--- src/rtl/div_seq.sv ---
// div_seq: iterative radix-2 restoring divider for DIV/DIVU in the EX stage.
// Produces one quotient bit per cycle and returns {remainder, quotient}.
//
// Ports
//   clk          clock, rising-edge
//   rst          asynchronous reset, active-low
//   start_i      divide request, held until ready_o is seen
//   annul_i      cancel request / in-flight operation (ignored once in END)
//   signed_i     1 = signed divide, 0 = unsigned; sampled at accept
//   dividend_i   dividend, sampled at accept
//   divisor_i    divisor, sampled at accept
//   result_o     {remainder, quotient}, valid while ready_o = 1
//   ready_o      result valid
//   stallreq_o   stall request to the pipeline controller
//
// state  | meaning
// FREE   | idle, waiting for start_i
// BYZERO | divisor was zero, one cycle before returning a zero result
// ON     | shift-subtract iterations in progress
// END    | result committed, held until start_i drops

module div_seq #(
    parameter int WIDTH = 32
) (
    input  logic               clk,
    input  logic               rst,
    input  logic               start_i,
    input  logic               annul_i,
    input  logic               signed_i,
    input  logic [WIDTH-1:0]   dividend_i,
    input  logic [WIDTH-1:0]   divisor_i,
    output logic [2*WIDTH-1:0] result_o,
    output logic               ready_o,
    output logic               stallreq_o
);

    localparam int CW = $clog2(WIDTH);
    localparam logic [CW-1:0] CNT_LAST = CW'(WIDTH - 1);

    typedef enum logic [1:0] {
        S_FREE   = 2'd0,
        S_BYZERO = 2'd1,
        S_ON     = 2'd2,
        S_END    = 2'd3
    } state_t;

    state_t               state_q, state_d;
    logic [CW-1:0]        cnt_q, cnt_d;
    logic [WIDTH-1:0]     rem_q, rem_d;
    logic [WIDTH-1:0]     quo_q, quo_d;
    logic [WIDTH-1:0]     dvsr_q, dvsr_d;
    logic                 neg_quo_q, neg_quo_d;
    logic                 neg_rem_q, neg_rem_d;
    logic [2*WIDTH-1:0]   result_q, result_d;

    logic [WIDTH:0]       rem_sh;
    logic [WIDTH:0]       diff;
    logic [WIDTH-1:0]     q_step;
    logic [WIDTH-1:0]     r_step;
    logic [WIDTH-1:0]     q_fix;
    logic [WIDTH-1:0]     r_fix;
    logic                 a_neg;
    logic                 b_neg;

    always_ff @(posedge clk or negedge rst) begin
        if (!rst) begin
            state_q   <= S_FREE;
            cnt_q     <= '0;
            rem_q     <= '0;
            quo_q     <= '0;
            dvsr_q    <= '0;
            neg_quo_q <= 1'b0;
            neg_rem_q <= 1'b0;
            result_q  <= '0;
        end else begin
            state_q   <= state_d;
            cnt_q     <= cnt_d;
            rem_q     <= rem_d;
            quo_q     <= quo_d;
            dvsr_q    <= dvsr_d;
            neg_quo_q <= neg_quo_d;
            neg_rem_q <= neg_rem_d;
            result_q  <= result_d;
        end
    end

    always_comb begin
        state_d    = state_q;
        cnt_d      = cnt_q;
        rem_d      = rem_q;
        quo_d      = quo_q;
        dvsr_d     = dvsr_q;
        neg_quo_d  = neg_quo_q;
        neg_rem_d  = neg_rem_q;
        result_d   = result_q;
        stallreq_o = 1'b0;

        // One restoring step. The partial remainder is always below the
        // divisor, so a (WIDTH+1)-bit subtract suffices and its MSB is the borrow.
        rem_sh = {rem_q, quo_q[WIDTH-1]};
        diff   = rem_sh - {1'b0, dvsr_q};
        q_step = {quo_q[WIDTH-2:0], ~diff[WIDTH]};
        r_step = diff[WIDTH] ? rem_sh[WIDTH-1:0] : diff[WIDTH-1:0];
        q_fix  = neg_quo_q ? -q_step : q_step;
        r_fix  = neg_rem_q ? -r_step : r_step;

        a_neg  = signed_i & dividend_i[WIDTH-1];
        b_neg  = signed_i & divisor_i[WIDTH-1];

        unique case (state_q)
            S_FREE: begin
                if (start_i && !annul_i) begin
                    stallreq_o = 1'b1;
                    rem_d      = '0;
                    // Negating the most negative value wraps to itself, which
                    // is the correct magnitude when read as unsigned.
                    quo_d      = a_neg ? -dividend_i : dividend_i;
                    dvsr_d     = b_neg ? -divisor_i : divisor_i;
                    neg_quo_d  = a_neg ^ b_neg;
                    neg_rem_d  = a_neg;
                    cnt_d      = '0;
                    state_d    = (divisor_i == '0) ? S_BYZERO : S_ON;
                end
            end
            S_BYZERO: begin
                if (annul_i) begin
                    state_d = S_FREE;
                end else begin
                    stallreq_o = 1'b1;
                    result_d   = '0;
                    state_d    = S_END;
                end
            end
            S_ON: begin
                if (annul_i) begin
                    state_d = S_FREE;
                end else begin
                    stallreq_o = 1'b1;
                    rem_d      = r_step;
                    quo_d      = q_step;
                    cnt_d      = cnt_q + 1'b1;
                    if (cnt_q == CNT_LAST) begin
                        result_d = {r_fix, q_fix};
                        state_d  = S_END;
                    end
                end
            end
            S_END: begin
                if (!start_i) begin
                    result_d = '0;
                    state_d  = S_FREE;
                end
            end
            default: state_d = S_FREE;
        endcase

        // Stall must read 0 while reset is asserted, even with start_i high.
        if (!rst) begin
            stallreq_o = 1'b0;
        end
    end

    assign result_o = result_q;
    assign ready_o  = (state_q == S_END);

endmodule

--- config.mk ---
export PLATFORM = ihp-sg13g2
export DESIGN_NAME = div_seq
export DESIGN_NICKNAME = d
export VERILOG_FILES = /design/src/rtl/div_seq.sv
export SDC_FILE = /design/constraint.sdc
export NUM_CORES = 1
export LEC_CHECK = 0
export ABC_CLOCK_PERIOD_IN_PS = 5200
export BUFFER_PORTS_ARGS = -buffer_cell sg13g2_buf_2
export CORE_ASPECT_RATIO = 0.7
export CORE_MARGIN = 20
export CORE_UTILIZATION = 45
export CTS_CLUSTER_DIAMETER = 40
export DETAILED_ROUTE_END_ITERATION = 16
export GPL_ROUTABILITY_DRIVEN = 0
export SLEW_MARGIN = 20
export SYNTH_ARGS = -nofsm -noshare
export SYNTH_HDL_FRONTEND = slang
export SYNTH_SLANG_ARGS = --single-unit
--- constraint.sdc ---
create_clock -name clk -period 5.2 [get_ports clk]
set_input_delay 0 -clock clk [delete_from_list [all_inputs] [get_ports clk]]
set_output_delay 0 -clock clk [all_outputs]
set_load 0.005 [all_outputs]
# Yosys cells after proc, flatten, opt, wreduce, memory -nomap -nowiden
# Index checks and enable logic that the tools add are counted.
# word_totals
wordCells	69
in_bits	69
reg_bits	169
# classes
n_bitwise	4
n_eq_ne	10
add_sub_neg	6
reduce_logical	11
mux	30
# ops
operator	count
$mux 32	9
$mux 64	4
$pmux 64 s3	1
$neg 32->32	4
$pmux 32 s2	2
$sub 33x32->33	1
$logic_not 32->1	1
$mux 2	6
$mux 5	2
$ne 2x2->1 const B	5
$pmux 5 s2	1
$pmux 2 s4	1
$reduce_and 3->1	2
$add 5x1->5 const B	1
$eq 5x5->1 const B	1
$reduce_and 5->1	1
$eq 2x2->1 const B	2
$mux 1	3
$ne 3x3->1 const B	1
$reduce_bool 3->1	1
$and 1x1->1	2
$eq 2x1->1 const B	1
$logic_not 2->1	1
$pmux 1 s2	1
7 further kinds	7

# Longest topological paths before layout
# Gate-level depths: netlist (run 1).
# depth
word_depth	7
mapped_depth	25
mapped_depth_nobuf	15

# Worst setup path after synthesis (run 1)
# No wires, ideal clock.
# synth_timing
kind	reg2reg
startpoint	reg dvsr_q[0]
endpoint	reg result_q[62] (netlist: result_o[62])
path_buffers	10
required_time_ns	5.074
arrival_ns	2.729
path_stages_with_launch	26
slack_ns	2.345
cell_sequence	dfrbpq_1 -> buf_8 -> nor2b_2 -> a221oi_1 -> a22oi_1 -> buf_4 -> or3_1 -> buf_4 -> a221oi_1 -> or3_1 -> buf_2 -> and3_1 -> buf_8 -> a22oi_1 -> buf_2 -> a221oi_1 -> buf_1 -> nor2b_1 -> buf_2 -> and4_1 -> buf_4 -> nand4_1 -> buf_2 -> o21ai_1 -> xor2_1 -> o21ai_1
# synth_between
elab_chain_len	7
# synth_lines
element	line_no	text
from (decl)	51	logic [WIDTH-1:0] dvsr_q, dvsr_d;
from (signal assigned)	80	dvsr_q <= dvsr_d;
$sub 33x32->33 *	101	diff = rem_sh - {1'b0, dvsr_q};
$mux 32 *	103	r_step = diff[WIDTH] ? rem_sh[WIDTH-1:0] : diff[WIDTH-1:0];
$neg 32->32	105	r_fix = neg_rem_q ? -r_step : r_step;
$mux 32 *	105	
$mux 64 *	142	if (cnt_q == CNT_LAST) begin
$mux 64 *	135	if (annul_i) begin
$pmux 64 s3 *	110	unique case (state_q)
to (signal assigned)	83	result_q <= result_d;
to (decl)	54	logic [2*WIDTH-1:0] result_q, result_d;
# Mark *: on every way between the ends. The rest lies on a longest branch, timed or not. The select of a mux whose other input is x is not followed.
# A chain may end at the register's enable or synchronous reset.

# Worst setup path after layout (run 1)
# layout_timing
startpoint	reg dvsr_q[0]
endpoint	reg result_q[61] (netlist: result_o[61])
# The elaborated chain is that of the path after synthesis.

==> results.sh, run 1 <==
export IMPL_status="complete, but fails checks"
export IMPL_violations="max-fanout violations"
export IMPL_fin_crit_sh=0.783
export IMPL_grt_overflow_total=0
export IMPL_synth_yosys_seq_area_share=0.356
export IMPL_fmax_ghz=0.246
export IMPL_h_tree_depth=5
export IMPL_grt_pass1_wl_um=81600
export IMPL_ys_types=34
export IMPL_setup_viol=0
export IMPL_yosys_top_cells_area="dfrbpq_1 36%, o21ai_1 10%, nand2_1 7.8%, xnor2_1 6.4%, xor2_1 5.1%"
export IMPL_crit_path_start_kind="register"
export IMPL_drv_cap=0
export IMPL_port_buffers=134
export IMPL_cp_end_kind="register"
export IMPL_synth_comb_area_leader="simple AND/OR/NAND/NOR gates"
export IMPL_synth_top_area_share=0.356
export IMPL_slowest_delay_ps=370
export IMPL_clockBufferDepth=3
export IMPL_required_ps=5450
export IMPL_antenna_found_initial=0
export IMPL_synth_area_mm2=0.0233
export IMPL_slew_viol_final=0
export IMPL_track_usage=0.0953
export IMPL_syn_inst=1741
export IMPL_die_y_um=230
export IMPL_hold_path_class="in2reg"
export IMPL_cts_tree="built"
export IMPL_core_mm2=0.0503
export IMPL_vdd_drop_max_mv=3.26
export IMPL_worst_pin_slew_ps=478
export IMPL_worst_path_max_delay_cell="nor2b_1"
export IMPL_drive_above_1_share=0.104
export IMPL_cts_resized=0
export IMPL_diodes=0
export IMPL_first_pass_iters=4
export IMPL_io_pins=135
export IMPL_synth_compound_area_frac=0.162
export IMPL_worstSetupPathDepth=17
export IMPL_nFillCells=2893
export IMPL_dieArea_mm2=0.0718
export IMPL_cp_num_buf_inv=2
export IMPL_synthesis_nets=1810
export IMPL_vias=12161
export IMPL_numCtsBuffers=49
export IMPL_clock_latency_ps=380
export IMPL_avgSynthCellArea_um2=13.4
export IMPL_wl_um=52900
export IMPL_wl_per_cell_um=27.4
export IMPL_power_density_mw_per_mm2=154
export IMPL_vias_per_cell=6.30
export IMPL_setup_tns_ps=0
export IMPL_final_nets=1993
export IMPL_fp_dieW_um=312
export IMPL_fin_ws_ps=1130
export IMPL_clk_transition_reported_paths_ps=30
export IMPL_clock_sinks=169
export IMPL_taps=0
export IMPL_synth_mux_area_frac=0.00701
export IMPL_holdPathStages=4
export IMPL_yosysWarnings=1
export IMPL_rows=49
export IMPL_slew_headroom=0.809
export IMPL_drt_iter0_drc=593
export IMPL_multiInputGateArea_mm2=0.0126
export IMPL_arrival_ps=4330
export IMPL_critical_path_top_delay_family="simple AND/OR/NAND/NOR gates"
export IMPL_rsz0062_at_grt="no"
export IMPL_clock_skew_ps=7.43
export IMPL_syn_to_final_growth_pct=13.9
export IMPL_reg2reg_depth=17
export IMPL_start_util=0.463
export IMPL_grt_pass1_vias=12349
export IMPL_synth_top_flop_cell="dfrbpq_1"
export IMPL_leakage_nw=1650
export IMPL_yosys_area_top_type="dfrbpq_1"
export IMPL_ant_nets=0
export IMPL_cp_max_fo=8
export IMPL_grt_start_max_net_pins=17
export IMPL_drc=0
export IMPL_synth_xor_area_frac=0.115
export IMPL_drv_fanout=1
export IMPL_power_mw=4.10
export IMPL_dpl_hpwl_um=41200
export IMPL_synth_seq_cells=169
export IMPL_path_common_cell="a221oi_1"
export IMPL_worst_setup_path_type="reg2reg"
export IMPL_place_ws_ps=1200
export IMPL_seq_area_mm2=0.00828
export IMPL_crit_path_cell_trace="nor2b_2 -> a221oi_1 -> a22oi_1 -> or3_1 -> a221oi_1 -> or3_1 -> and3_1 -> buf_1 -> buf_1 -> nand2_1 -> a221oi_1 -> nor2b_1 -> and4_1 -> nand4_1 -> nor2_1 -> nand4_1 -> nand3_1"
export IMPL_hold_viol_final=0
export IMPL_synth_simple_area_share=0.258
export IMPL_period_minus_slack_ps=4070
export IMPL_cts_root_buffer="buf_8"
==> cell families (layout without fill, tap and decap cells) <==
logic type	after synthesis	after routing
buffers and inverters	300	490
xor gates and xnor gates	184	184
DFF	169	169
and+or+nand+nor	688	688
muxes	9	9
AOI/OAI and AO/OA	391	391
==> repair_timing <==
item,in CTS,in global routing
hold buffers,93,0
hold endpoints to repair,73,0
setup buffers,0,0
==> area by class of cell <==
| class | count | area share |
|---|---|---|
| clock buffers | 49 | 0.0567 |
| clock inverters | 9 | 0.00185 |
| inverters | 81 | 0.0168 |
| multi-input cells | 1272 | 0.476 |
| flip-flops and latches | 169 | 0.312 |
| repair buffers | 351 | 0.137 |
==> metal layers <==
metal | vias to the layer above | wire length, um | global-route usage
Metal2 | 5621 | 25500 | 0.217
Metal5 | - | 36 | 0
Metal1 | 6222 | - | -
Metal4 | 4 | 1820 | 0.00110
Metal3 | 314 | 25600 | 0.168
==> flip-flops by register name (all words and copies together), names as in the netlist <==
register   cells
cnt_q          5
dvsr_q        32
neg_quo_q      1
neg_rem_q      1
quo_q         32
rem_q         32
result_o      64
state_q        2
==> where the power goes <==
part	switching, mW	total [mW]	internal [mW]
clock	0.455	1.37	0.918
sequential	0.107	2.01	1.90
combinational	0.403	0.716	0.312
==> cell usage in the layout (no fill, tap or decap), types with 24 or more instances in the layout <==
| cell | instances |
|---|---|
| nand3_1 | 44 |
| xnor2_1 | 102 |
| buf_8 | 33 |
| buf_2 | 134 |
| dlygate4sd3_1 | 93 |
| nor2b_1 | 33 |
| dfrbpq_1 | 169 |
| nor2_1 | 119 |
| o21ai_1 | 256 |
| nor3_1 | 37 |
| nand2_1 | 250 |
| a21oi_1 | 72 |
| a22oi_1 | 24 |
| inv_1 | 87 |
| buf_1 | 124 |
| xor2_1 | 82 |
| nand2b_1 | 58 |
==> final timing paths <==
kind,to,from,slack [ps]
worst max-delay path,result_o[61]$_DFFE_PN0P_,dvsr_q[0]$_DFFE_PN0P_,1130
min in group asynchronous,result_o[20]$_DFFE_PN0P_,rst,240
worst min register to register,result_o[22]$_DFFE_PN0P_,result_o[22]$_DFFE_PN0P_,280
max in group asynchronous,dvsr_q[23]$_DFFE_PN0P_,rst,3550
worst max register to register,result_o[61]$_DFFE_PN0P_,dvsr_q[0]$_DFFE_PN0P_,1130
worst min-delay path,dvsr_q[16]$_DFFE_PN0P_,divisor_i[16],220
==> cells in the mapped netlist, types with 20 or more instances <==
library cell  number
nor3_1            37
buf_1            159
nand2b_1          58
nand2_1          250
nor2b_1           33
a221oi_1          22
and2_1            21
xnor2_1          102
nor2_1           119
inv_1             78
nand3_1           44
a21oi_1           72
buf_2             29
buf_4             22
dfrbpq_1         169
nor4_1            20
o21ai_1          256
a22oi_1           24
xor2_1            82
==> per-stage QoR <==
stage / area, um^2 / instances / utilization / hold WS [ps]
CTS: 26500 / 1931 / 0.527 / 177
finish: 26500 / 1931 / 0.527 / 219
global placement: 23500 / 1780 / 0.466 / 227
floorplan: 23300 / 1741 / - / 60.0
detailed placement: 23500 / 1780 / 0.466 / 229
global route: 26500 / 1931 / 0.527 / 190
==> worst reg2reg max path: stages (launching register included) <==
cell and delay, ps:
dfrbpq_1 240, nor2b_2 140, a221oi_1 160, a22oi_1 200, or3_1 230, a221oi_1 270
or3_1 200, and3_1 240, buf_1 250, buf_1 210, nand2_1 100, a221oi_1 320
nor2b_1 370, and4_1 300, nand4_1 290, nor2_1 190, nand4_1 170, nand3_1 70
Power figures use the tool's default switching activity.
==> run 2, diff against run 1 <==
- ABC_CLOCK_PERIOD_IN_PS: 5200 -> 3900
- clock period: 5.2 -> 3.9 ns (I/O delays scaled with it)
==> run 2 against run 1 <==
Effect of this change: the flow still finishes with violations (max-fanout violations); die area did not move; total power up 33%; flip-flop and latch count unchanged; via count is 0.16% lower; first-iteration DRC count fell by 1.5%; clock skew up 5.5 ps; final area down 0.26%; utilization down 0.14 points; hold slack got worse by 190 ps; critical path depth shrank 1; largest cell class unchanged; highest routed layer unchanged.
==> results.sh, run 2 (synthesis results as in run 1) <==
export IMPL_drv_cap=0
export IMPL_fp_dieW_um=312
export IMPL_vias=12142
export IMPL_worst_path_max_delay_cell="dlygate4sd3_1"
export IMPL_grt_pass1_vias=12213
export IMPL_start_util=0.463
export IMPL_slew_headroom=0.803
export IMPL_drt_iter0_drc=584
export IMPL_final_area_mm2=0.0265
export IMPL_violations="max-fanout violations"
export IMPL_r2r_start="dvsr_q[0]$_DFFE_PN0P_"
export IMPL_track_usage=0.0951
export IMPL_clk_transition_reported_paths_ps=30
export IMPL_grt_start_max_net_pins=17
export IMPL_drv_fanout=1
export IMPL_cts_root_buffer="buf_8"
export IMPL_setup_viol=0
export IMPL_rsz0062_at_grt="no"
export IMPL_clock_skew_ps=12.9
export IMPL_die_y_um=230
export IMPL_ff2ff_setup_slack_ps=460
export IMPL_final_nets=1990
export IMPL_path_common_cell="nor4_2"
export IMPL_cts_tree="built"
export IMPL_antenna_found_initial=0
export IMPL_place_area_mm2=0.0235
export IMPL_critical_path_top_delay_family="simple AND/OR/NAND/NOR gates"
export IMPL_slowest_delay_ps=380
export IMPL_vdd_drop_max_mv=6.30
export IMPL_metal4_usage=0
export IMPL_final_cells=1928
export IMPL_dieArea_mm2=0.0718
export IMPL_metal2_usage=0.217
export IMPL_nFillCells=2888
export IMPL_worst_setup_path_type="in2reg"
export IMPL_core_mm2=0.0503
export IMPL_cp_num_buf_inv=3
export IMPL_cp_max_fo=5
export IMPL_seq_area_mm2=0.00828
export IMPL_h_tree_depth=5
export IMPL_worstSetupPathDepth=16
export IMPL_leakage_nw=1650
export IMPL_clock_sinks=169
export IMPL_wl_per_cell_um=27.4
export IMPL_fmax_ghz=0.282
export IMPL_io_pins=135
export IMPL_clock_latency_ps=380
export IMPL_fin_crit_sh=0.909
export IMPL_status="complete, but fails checks"
export IMPL_crit_start="divisor_i[0]"
export IMPL_numCtsBuffers=49
export IMPL_grt_overflow_total=0
export IMPL_dpl_hpwl_um=41300
export IMPL_clockBufferDepth=3
export IMPL_wl_um=52900
export IMPL_placed_cells=1784
export IMPL_grt_util_metal3=0.169
export IMPL_diodes=0
export IMPL_period_minus_slack_ps=3540
export IMPL_grt_pass1_wl_um=81400
export IMPL_postCtsSetupBuffers=0
export IMPL_drive_above_1_share=0.106
export IMPL_hold_viol_final=0
export IMPL_layout_commonest_cell="o21ai_1"
export IMPL_multiInputGateArea_mm2=0.0126
export IMPL_crit_path_end="state_q[1]$_DFFE_PN0P_"
export IMPL_fin_hold_ws_ps=27.2
export IMPL_rows=49
export IMPL_ant_nets=0
export IMPL_required_ps=4160
export IMPL_most_common_layout_cells="256 x o21ai_1, 250 x nand2_1, 169 x dfrbpq_1"
export IMPL_hold_path_class="in2async"
export IMPL_vias_per_cell=6.30
export IMPL_port_buffers=134
export IMPL_slew_viol_final=0
export IMPL_reg2reg_depth=16
export IMPL_arrival_ps=3800
export IMPL_largest_reg_flops=64
export IMPL_first_pass_iters=4
export IMPL_taps=0
export IMPL_setup_tns_ps=0
export IMPL_syn_to_final_growth_pct=13.6
export IMPL_power_density_mw_per_mm2=207
export IMPL_drc=0
export IMPL_r2r_end="result_o[61]$_DFFE_PN0P_"
export IMPL_cp_end_kind="register"
export IMPL_crit_path_cell_trace="dlygate4sd3_1 -> buf_2 -> nor4_2 -> and4_1 -> nand4_1 -> nor4_1 -> nor2b_2 -> nand4_1 -> or4_1 -> or4_1 -> nor4_2 -> nand2b_2 -> nor4_2 -> nor2b_1 -> o21ai_1 -> dlygate4sd3_1"
export IMPL_worst_pin_slew_ps=493
export IMPL_crit_path_start_kind="primary input"
export IMPL_busiest_layer="Metal2"
==> run 2: cell types whose count changed in the layout (fill, tap and decap cells not counted) <==
cell | previous run | this run
dlygate4sd3_1 | 93 | 86
nor4_2 | 7 | 8
nor4_1 | 20 | 19
buf_1 | 124 | 125
buf_2 | 134 | 137
==> run 2: layout make-up <==
type,instances,share of cell area
Inverter,81,0.0169
Multi-Input combinational cell,1272,0.477
Clock inverter,9,0.00185
Timing Repair Buffer,348,0.134
Sequential cell,169,0.313
Clock buffer,49,0.0569
==> run 2: worst min path at each step <==
stage | slack (ps) | to | startpoint
6_report | 30 | result_o[23]$_DFFE_PN0P_ | rst
5_1_grt | 30 | result_o[22]$_DFFE_PN0P_ | rst
4_1_cts | 10 | result_o[23]$_DFFE_PN0P_ | rst
3_5_place_dp | 230 | dvsr_q[27]$_DFFE_PN0P_ | divisor_i[27]
3_3_place_gp | 220 | dvsr_q[27]$_DFFE_PN0P_ | divisor_i[27]
2_1_floorplan | 60 | stallreq_o | rst
==> run 2: layer usage <==
metal / wire (um) / share of wire / vias up
Metal5: 23 / 0.00044 / -
Metal1: - / - / 6212
Metal2: 25200 / 0.48 / 5596
Metal3: 25800 / 0.49 / 329
Metal4: 1800 / 0.034 / 5
==> run 2: what timing repair did <==
item	4_1_cts	5_1_grt
hold buffers	86	0
gates resized for setup	0	1
endpoints found under the hold margin	69	0
setup endpoints to repair	0	2
==> run 2: power breakdown <==
part	internal (mW)	switching, mW	total (mW)
Combinational	0.412	0.545	0.957
Sequential	2.53	0.143	2.68
Clock	1.22	0.603	1.83
Total	4.17	1.29	5.46
==> run 2: metrics by stage <==
| step | power, mW | setup slack, ps | util |
|---|---|---|---|
| after global routing | 5.68 | 77.7 | 0.526 |
| after floorplan | 3.39 | 1040 | - |
| after detailed placement | 3.57 | 437 | 0.467 |
| after CTS | 5.46 | 225 | 0.526 |
| final | 5.46 | 356 | 0.526 |
| after global placement | 3.55 | 513 | 0.467 |
